==> src/rtl/matvec_pkg.sv <==
// Shared types and sizing helpers for the sequential matrix-vector MAC.
package matvec_pkg;

  typedef enum logic [1:0] {
    S_IDLE    = 2'd0,
    S_COMPUTE = 2'd1,
    S_DONE    = 2'd2
  } matvec_state_t;

  // Default accumulator width: full product width plus growth for DIM terms.
  function automatic int acc_width(input int dim, input int data_w);
    return 2 * data_w + $clog2(dim);
  endfunction

  // Width of the flat element index that walks DIM*DIM MAC steps.
  function automatic int idx_width(input int dim);
    return $clog2(dim * dim);
  endfunction

  localparam int MATVEC_DIM_DEFAULT = 4;
  localparam int IDX_W = idx_width(MATVEC_DIM_DEFAULT);

endpackage

==> src/rtl/matvec_mac_unit.sv <==
// Combinational multiply-accumulate step: acc_out = acc_in + a*b.
// The product is full precision and sign-extended before the add.
// MATVEC_SATURATE_EN defined: an overflowing add clamps to the signed
// max/min of ACC_W. Undefined: the add wraps modulo 2^ACC_W.
// In both builds ovf flags the out-of-range add.
module matvec_mac_unit
  import matvec_pkg::*;
#(
  parameter int DATA_W = 16,
  parameter int ACC_W  = 34
) (
  input  logic signed [DATA_W-1:0] a,
  input  logic signed [DATA_W-1:0] b,
  input  logic signed [ACC_W-1:0]  acc_in,
  output logic signed [ACC_W-1:0]  acc_out,
  output logic                     ovf
);

  localparam int PW = 2 * DATA_W;

  logic signed [PW-1:0]  prod_s;
  logic signed [ACC_W:0] sum_s;

  // Full-precision product, then one-bit-wider sum so overflow is visible.
  always_comb begin
    prod_s = $signed({{DATA_W{a[DATA_W-1]}}, a}) * $signed({{DATA_W{b[DATA_W-1]}}, b});
    sum_s  = $signed({acc_in[ACC_W-1], acc_in})
           + $signed({{(ACC_W+1-PW){prod_s[PW-1]}}, prod_s});
    ovf    = (sum_s[ACC_W] != sum_s[ACC_W-1]);
  end

  // Resolve an out-of-range sum by clamping or by dropping the carry bit.
  always_comb begin
`ifdef MATVEC_SATURATE_EN
    if (ovf) begin
      if (sum_s[ACC_W]) begin
        acc_out = {1'b1, {(ACC_W-1){1'b0}}};
      end else begin
        acc_out = {1'b0, {(ACC_W-1){1'b1}}};
      end
    end else begin
      acc_out = sum_s[ACC_W-1:0];
    end
`else
    acc_out = sum_s[ACC_W-1:0];
`endif
  end

endmodule

==> src/rtl/matrix_vector_mac_seq.sv <==
// Sequential fixed-point matrix-vector multiplier, one MAC per clock.
// Computes M*v, or M^T*v when i_transpose is set at the accept edge.
// Operands are captured on accept so upstream may change them freely.
// Optional build macro MATVEC_SATURATE_EN selects saturating accumulation
// (see matvec_mac_unit); the default build wraps.
module matrix_vector_mac_seq
  import matvec_pkg::*;
#(
  parameter int DIM    = 4,
  parameter int DATA_W = 16,
  parameter int ACC_W  = acc_width(DIM, DATA_W)
) (
  input  logic                        clk,
  input  logic                        rst,
  input  logic                        i_valid,
  output logic                        i_ready,
  input  logic [DIM*DIM*DATA_W-1:0]   i_mat,
  input  logic [DIM*DATA_W-1:0]       i_vec,
  input  logic                        i_transpose,
  output logic [DIM*ACC_W-1:0]        o_product,
  output logic                        o_overflow,
  output logic                        o_valid,
  input  logic                        o_ready
);

  localparam int IW = idx_width(DIM);
  localparam int RW = $clog2(DIM);
  localparam logic [IW-1:0] LAST_IDX = IW'(DIM * DIM - 1);
  localparam logic [IW-1:0] DIM_IDX  = IW'(DIM);

  matvec_state_t            state_r;
  logic [IW-1:0]            idx_r;
  logic signed [DATA_W-1:0] mat_r [DIM*DIM];
  logic signed [DATA_W-1:0] vec_r [DIM];
  logic                     transpose_r;
  logic signed [ACC_W-1:0]  acc_r [DIM];
  logic                     overflow_r;

  logic [RW-1:0]            row_s;
  logic [RW-1:0]            col_s;
  logic [IW-1:0]            sel_s;
  logic signed [DATA_W-1:0] mac_a_s;
  logic signed [DATA_W-1:0] mac_b_s;
  logic signed [ACC_W-1:0]  acc_in_s;
  logic signed [ACC_W-1:0]  acc_out_s;
  logic                     mac_ovf_s;

  // Split the flat index into row/column and pick M[r][c] or M[c][r].
  always_comb begin
    row_s = RW'(idx_r / DIM_IDX);
    col_s = RW'(idx_r % DIM_IDX);
    if (transpose_r) begin
      sel_s = IW'(col_s) * DIM_IDX + IW'(row_s);
    end else begin
      sel_s = idx_r;
    end
    mac_a_s  = mat_r[sel_s];
    mac_b_s  = vec_r[col_s];
    acc_in_s = acc_r[row_s];
  end

  matvec_mac_unit #(
    .DATA_W (DATA_W),
    .ACC_W  (ACC_W)
  ) u_mac (
    .a       (mac_a_s),
    .b       (mac_b_s),
    .acc_in  (acc_in_s),
    .acc_out (acc_out_s),
    .ovf     (mac_ovf_s)
  );

  // Handshake flags are pure state decodes; i_ready is masked during reset.
  always_comb begin
    i_ready    = (state_r == S_IDLE) && !rst;
    o_valid    = (state_r == S_DONE);
    o_overflow = overflow_r;
  end

  genvar gr;
  generate
    for (gr = 0; gr < DIM; gr++) begin : g_out
      assign o_product[gr*ACC_W +: ACC_W] = acc_r[gr];
    end
  endgenerate

  // FSM, operand capture, index walk and accumulator update.
  always_ff @(posedge clk) begin
    if (rst) begin
      state_r     <= S_IDLE;
      idx_r       <= {IW{1'b0}};
      transpose_r <= 1'b0;
      overflow_r  <= 1'b0;
      for (int k = 0; k < DIM * DIM; k++) begin
        mat_r[k] <= {DATA_W{1'b0}};
      end
      for (int k = 0; k < DIM; k++) begin
        vec_r[k] <= {DATA_W{1'b0}};
        acc_r[k] <= {ACC_W{1'b0}};
      end
    end else begin
      case (state_r)
        S_IDLE: begin
          if (i_valid && i_ready) begin
            for (int k = 0; k < DIM * DIM; k++) begin
              mat_r[k] <= i_mat[k*DATA_W +: DATA_W];
            end
            for (int k = 0; k < DIM; k++) begin
              vec_r[k] <= i_vec[k*DATA_W +: DATA_W];
              acc_r[k] <= {ACC_W{1'b0}};
            end
            transpose_r <= i_transpose;
            overflow_r  <= 1'b0;
            idx_r       <= {IW{1'b0}};
            state_r     <= S_COMPUTE;
          end
        end
        S_COMPUTE: begin
          acc_r[row_s] <= acc_out_s;
          overflow_r   <= overflow_r | mac_ovf_s;
          if (idx_r == LAST_IDX) begin
            idx_r   <= {IW{1'b0}};
            state_r <= S_DONE;
          end else begin
            idx_r <= idx_r + IW'(1);
          end
        end
        S_DONE: begin
          if (o_ready) begin
            state_r <= S_IDLE;
          end
        end
        default: begin
          state_r <= S_IDLE;
        end
      endcase
    end
  end

endmodule
==> config.mk <==
export PLATFORM = ihp-sg13g2
export DESIGN_NAME = matrix_vector_mac_seq
export DESIGN_NICKNAME = d
export VERILOG_FILES = /design/src/rtl/matvec_pkg.sv /design/src/rtl/matvec_mac_unit.sv /design/src/rtl/matrix_vector_mac_seq.sv
export SDC_FILE = /design/constraint.sdc
export NUM_CORES = 2
export LEC_CHECK = 0
export ABC_AREA = 1
export BUFFER_PORTS_ARGS = -buffer_cell sg13g2_buf_4
export CORE_MARGIN = 22
export CORE_UTILIZATION = 47
export DETAILED_ROUTE_END_ITERATION = 7
export PLACE_DENSITY_LB_ADDON = 0.3
export SLEW_MARGIN = 20
export SYNTH_ARGS = -nofsm -noshare
export SYNTH_HDL_FRONTEND = slang
export SYNTH_SLANG_ARGS = --single-unit
export TNS_END_PERCENT = 50
==> constraint.sdc <==
create_clock -name clk -period 11.76 [get_ports clk]
set_input_delay 0.588 -clock clk [delete_from_list [all_inputs] [get_ports clk]]
set_output_delay 0.588 -clock clk [all_outputs]
set_load 0.005 [all_outputs]
# After elaboration in Yosys (flattened, before gate mapping)

Memories as Yosys holds them, arrays and structs flattened. A register that Yosys moved wholly into a read port is not among the register bits.
Cells that the tools add are included.

Register bits: 8
RAM bits: 456
Bits of input ports: 325
Output and inout bits: 139
Logic and storage cells: 102
Memories: 3

Memories:

| memory | words | width | rd ports | clocked after Yosys merged registers in | wr ports | RTL line                    | text |
|---|---|---|---|---|---|---|---|
| mat_r  | 16    | 16    | 1        | 0                                       | 16       | matrix_vector_mac_seq.sv:33 | `logic signed [DATA_W-1:0] mat_r [DIM*DIM];` |
| acc_r  | 4     | 34    | 5        | 1                                       | 4        | matrix_vector_mac_seq.sv:36 | `logic signed [ACC_W-1:0] acc_r [DIM];` |
| vec_r  | 4     | 16    | 1        | 1                                       | 4        | matrix_vector_mac_seq.sv:34 | `logic signed [DATA_W-1:0] vec_r [DIM];` |

Add/subtract/negate cells: 3
Multiply operators: 1
Equal/unequal tests: 7
Multiplexer cells: 50
Bitwise logic cells: 25
Reductions and logical operators: 9

Operators with widths:

| cell                  | count |
|---|---|
| $mux W16              | 20 |
| $mux W34              | 5 |
| $add A34 B32 Y35      | 1 |
| $reduce_or A34 Y1     | 1 |
| $mul A16 B16 Y32      | 1 |
| $or A1 B1 Y1          | 25 |
| $mux W2               | 8 |
| $mux W4               | 3 |
| $mux W1               | 11 |
| $pmux W4 S2           | 1 |
| $pmux W2 S3           | 1 |
| $add A4 B1 Y4 const B | 1 |
| $add A4 B2 Y4         | 1 |
| $eq A4 B4 Y1 const B  | 1 |
| $ne A2 B1 Y1 const B  | 2 |
| $reduce_and A2 Y1     | 2 |
| $reduce_and A3 Y1     | 1 |
| $eq A2 B1 Y1 const B  | 1 |
| $eq A2 B2 Y1 const B  | 1 |
| $logic_and A1 B1 Y1   | 2 |
| $logic_not A2 Y1      | 1 |
| $ne A2 B2 Y1 const B  | 1 |
| $pmux W1 S2           | 1 |
| $reduce_bool A2 Y1    | 1 |
| other kinds (2)       | 2 |

# Logic depth before layout (Yosys ltp)

Depth in word-level cells: 9
Mapped depth: 67
Mapped depth without buffers: 62

# Hierarchy

Synthesis repeated with hierarchy kept, for this count alone.

Cell total of the unflattened synthesis: 5294
Area total of the unflattened synthesis: 67636.7 sq um

By module, submodules not included:

| module                | times used | cells an instance | area each (sq um) | seq. area each (sq um) |
|---|---|---|---|---|
| matrix_vector_mac_seq | 1          | 2781              | 42819.7           | 22926.8 |
| matvec_mac_unit       | 1          | 2513              | 24816.9           | 0.0 |

# Worst setup path before layout

OpenSTA, ideal clock, no wires.

Path kind: register to register
Start point: register transpose_r
End point: register overflow_r (netlist: o_overflow)
Library setup time: 118 ps
Arrival: 4440 ps
Required time: 11642 ps
Slack: 7202 ps
Cell stages (with the launch flop): 56
Buffers on the path: 11
Clock period less this slack: 4558 ps
Cell sequence: dfrbpq_1 > buf_16 > inv_8 > nand2_2 > buf_16 > nand2_2 > buf_16 > buf_16 > buf_16 > buf_16 > buf_16 > buf_16 > buf_16 > buf_16 > a21oi_1 > o21ai_1 > nand3_1 > nand3_1 > (+20 left out) > nand2_2 > nand2_2 > nand2_2 > nand2_2 > nand2_2 > nand2_2 > nand3_1 > nand2_2 > nand3_1 > nand2_2 > nand2_2 > nand2_2 > nand2_2 > nand2_2 > xnor2_1 > nand3_1 > nor2b_1 > nor2b_2

Cells in the longest elaborated chain, start to end: 7

RTL lines:

| element                | RTL line                     | text |
|---|---|---|
| start, declared        | matrix_vector_mac_seq.sv:35  | `logic transpose_r;` |
| start signal, assigned | matrix_vector_mac_seq.sv:112 | `transpose_r <= i_transpose;` |
| $mux W4                | matrix_vector_mac_seq.sv:52  | `if (transpose_r) begin` |
| $mem_v2 Z16 W16        | -                            |  |
| $mul A16 B16 Y32       | matvec_mac_unit.sv:26        | `prod_s = $signed({{DATA_W{a[DATA_W-1]}}, a}) * $signed({{DATA_W{b[DATA_W-1]}}, b});` |
| $add A34 B32 Y35       | matvec_mac_unit.sv:28        | `+ $signed({{(ACC_W+1-PW){prod_s[PW-1]}}, prod_s});` |
| $ne A1 B1 Y1           | matvec_mac_unit.sv:29        | `ovf = (sum_s[ACC_W] != sum_s[ACC_W-1]);` |
| $or A1 B1 Y1           | matrix_vector_mac_seq.sv:120 | `overflow_r <= overflow_r \| mac_ovf_s;` |
| $pmux W1 S2            | matrix_vector_mac_seq.sv:102 | `case (state_r)` |
| end signal, assigned   | matrix_vector_mac_seq.sv:120 |  |
| end, declared          | matrix_vector_mac_seq.sv:37  | `logic overflow_r;` |

Every way passes these cells.
A chain may end at the register's enable or synchronous reset.

# Final worst setup path

Ends and elaborated chain as after synthesis.

==> flow_summary.ini <==
[layout]
syn_to_final_growth_pct = 17.7
final_common_cell = nand2_1
fin_util = 0.559
final_area_mm2 = 0.0789
final_cell_mix = nand2_1 (1051), o21ai_1 (627), inv_1 (603)
diodes = 0
layout.nets = 6550
fillCellCount = 8138
drive_gt1_frac = 0.117

[synthesis]
ys_seq_area_frac = 0.342
syn-instance-count = 5199
avgSynthCellArea_um2 = 12.9
synth_comb_area_leader = simple AND/OR/NAND/NOR gates
ys_warn_count = 1
synth_xor_xnor_area_share = 0.135
yosysUniqueCellTypes = 36
synth_flop_cell = dfrbpq_1
synth_compound_area_frac = 0.147
yosys_register_bits = 468
yosys-mux-area-fraction = 0
synth_simple_gate_area_frac = 0.259
syn_area_mm2 = 0.0670

[clock_network]
cts_resized = 0
cts_tree = done
clockBufferDepth = 3
postCtsHoldBufs = 0
numCtsBuffers = 76
insertion_delay_ns = 0.34
root_buffer = buf_16
cts_sinks = 468
path_clk_slew_ns = 0.03
htree_num_levels = 4
cts_setup_buffers = 0

[critical_path]
reg2reg_from = transpose_r
worstSetupPathType = reg -> reg
cp-end-kind = flop
worst_setup_path_start_kind = flop
worstPathArrival_ns = 6.63
startpoint = transpose_r
crit_slowest_cell = dfrbpq_1
crit_top_cell = nand2_2
cp_slowest_stage_delay_ns = 0.30
crit_fanout = 8
cp.required_ns = 11.97

[worst_hold_path]
worstHoldStart = mat_r[10][10]
min_path_type = reg -> reg

[placement]
pre_cts_ws_ns = 5.47
gp_congestion = 0.586
dp_hpwl_um = 137000
io_buffer_count = 463
placed_cell_area_mm2 = 0.0752

[floorplanning]
initial_utilization = 0.475
die_w_um = 422
dieArea_mm2 = 0.178
die_h_um = 422
taps = 0
core.rowCount = 99
core_mm2 = 0.141
ios = 464

[timing]
tns_ns = 0
fin_crit_sh = 0.546
rsz0062_at_grt = false
finalHoldViolCount = 0
drv_fanout = 1
finalSetupViolCount = 0
slew_headroom = 0.650
tightestPinTransition_ns = 0.877
finalMaxSlewViolations = 0
finalWorstSetupSlack_ns = 5.34
fmax_ghz = 0.156
skew_ns = 0.0155
fin_crit_ns = 6.42

[global_routing]
antenna_found_initial = 1
grt_pass1_wl_um = 242000
grt_max_degree = 17
track_usage = 0.116
grt_pass1_vias = 34595
grt_overflow_total = 0

[power_and_ir_drop]
internal_power_mw = 5.35
pwr-share-seq = 0.275
switching_share = 0.409
clock_power_share = 0.168
powerDensity_mw_per_mm2 = 115
p_sw_mw = 3.70
comb_power_share = 0.557
leakage_nw = 4310
ir_drop_uv = 10900

[status]
failed_checks = fanout limit
outcome = finished, violations left

[routing]
antenna_left = 0
totalWireLength_um = 163000
viasPerCell = 5.57
wl_per_cell_um = 26.1
drc = 0
dr.first_iter.drc_count = 1799
firstDrtPassIters = 5
num_vias = 34676

[flow_run]
cap_viol_max_count = 0
-- layout make-up --
type                            count  area, µm²  area share
Multi-Input combinational cell   3808      36300       0.460
Sequential cell                   468      22900       0.291
Timing Repair Buffer              765       8910       0.113
Clock buffer                       82       3700      0.0469
Inverter                          638       3670      0.0465
Tie cell                          468       3400      0.0431
Clock inverter                      1       5.44   0.0000690
-- kinds of logic after synthesis --
group           after synthesis
flops                       468
xor+xnor                    625
simple gates               2144
buf+inv                     922
compound gates             1039
other cells                   1
-- flip-flops by register name (all words and copies together) (netlist names), named ones only --
signal,count
idx_r,4
transpose_r,1
acc_r,136
o_overflow,1
vec_r,64
state_r,2
mat_r,256
-- synth_stat cells, types with 2 or more instances --
| cell type | count | area (µm²) |
|---|---|---|
| nor2_2 | 15 | 163 |
| and2_1 | 84 | 762 |
| buf_4 | 26 | 377 |
| xnor2_1 | 300 | 4350 |
| buf_8 | 40 | 943 |
| nand3b_1 | 21 | 267 |
| inv_4 | 14 | 152 |
| dlygate4sd2_1 | 4 | 58.1 |
| nor2b_1 | 81 | 735 |
| inv_16 | 2 | 68.9 |
| inv_2 | 18 | 131 |
| inv_8 | 2 | 36.3 |
| buf_16 | 30 | 1360 |
| xor2_1 | 325 | 4720 |
| nand2_1 | 1051 | 7630 |
| nand2b_1 | 148 | 1340 |
| nand3_1 | 307 | 2790 |
| a21oi_1 | 291 | 2640 |
| inv_1 | 602 | 3280 |
| nand4_1 | 5 | 54.4 |
| nor3_1 | 9 | 81.6 |
| nand2_2 | 120 | 1310 |
| nor2_1 | 291 | 2110 |
| o21ai_1 | 627 | 5690 |
| buf_1 | 142 | 1030 |
| or2_1 | 8 | 72.6 |
| a21oi_2 | 10 | 145 |
| a22oi_1 | 31 | 336 |
| a21o_1 | 80 | 1020 |
| buf_2 | 42 | 381 |
| dfrbpq_1 | 468 | 22900 |
-- worst paths after layout --
path	end	slack, ns	cells past startpoint
max	o_overflow	5.34	55
min	mat_r[10][10]	0.29	2
max reg2reg	o_overflow	5.34	55
min reg2reg	mat_r[10][10]	0.29	2
-- metal layers --
layer	vias to the layer above	global-route usage	routed length, µm	share of wire
Metal5	-	0	41	0.00025
Metal2	15539	0.266	78600	0.48
Metal1	18273	-	-	-
Metal4	8	0.00202	6210	0.038
Metal3	856	0.203	77900	0.48
-- worst max-delay path: cells and delay by family, from the launching register on --
kind / cells / cell delay [ns]
AND/OR/NAND/NOR: 36 / 2.78
XOR/XNOR: 9 / 1.45
flip-flops: 1 / 0.30
buffers and inverters: 10 / 1.77
-- power by group through the flow --
stage | Combinational (mW) | Sequential, mW | Clock (mW)
2_1_floorplan | 4.09 | 2.48 | 0
3_3_place_gp | 4.88 | 2.50 | 0
3_5_place_dp | 4.98 | 2.50 | 0
4_1_cts | 5.00 | 2.49 | 1.53
5_1_grt | 5.58 | 2.50 | 1.59
6_report | 5.05 | 2.49 | 1.53
-- through the flow --
stage,std cells,hold slack [ns],power [mW]
2_1_floorplan,5666,0.266,6.57
3_3_place_gp,6147,0.275,7.38
3_5_place_dp,6147,0.279,7.49
4_1_cts,6230,0.287,9.02
5_1_grt,6230,0.295,9.67
6_report,6230,0.286,9.06
Note: power is estimated with default switching activity, not from simulation.
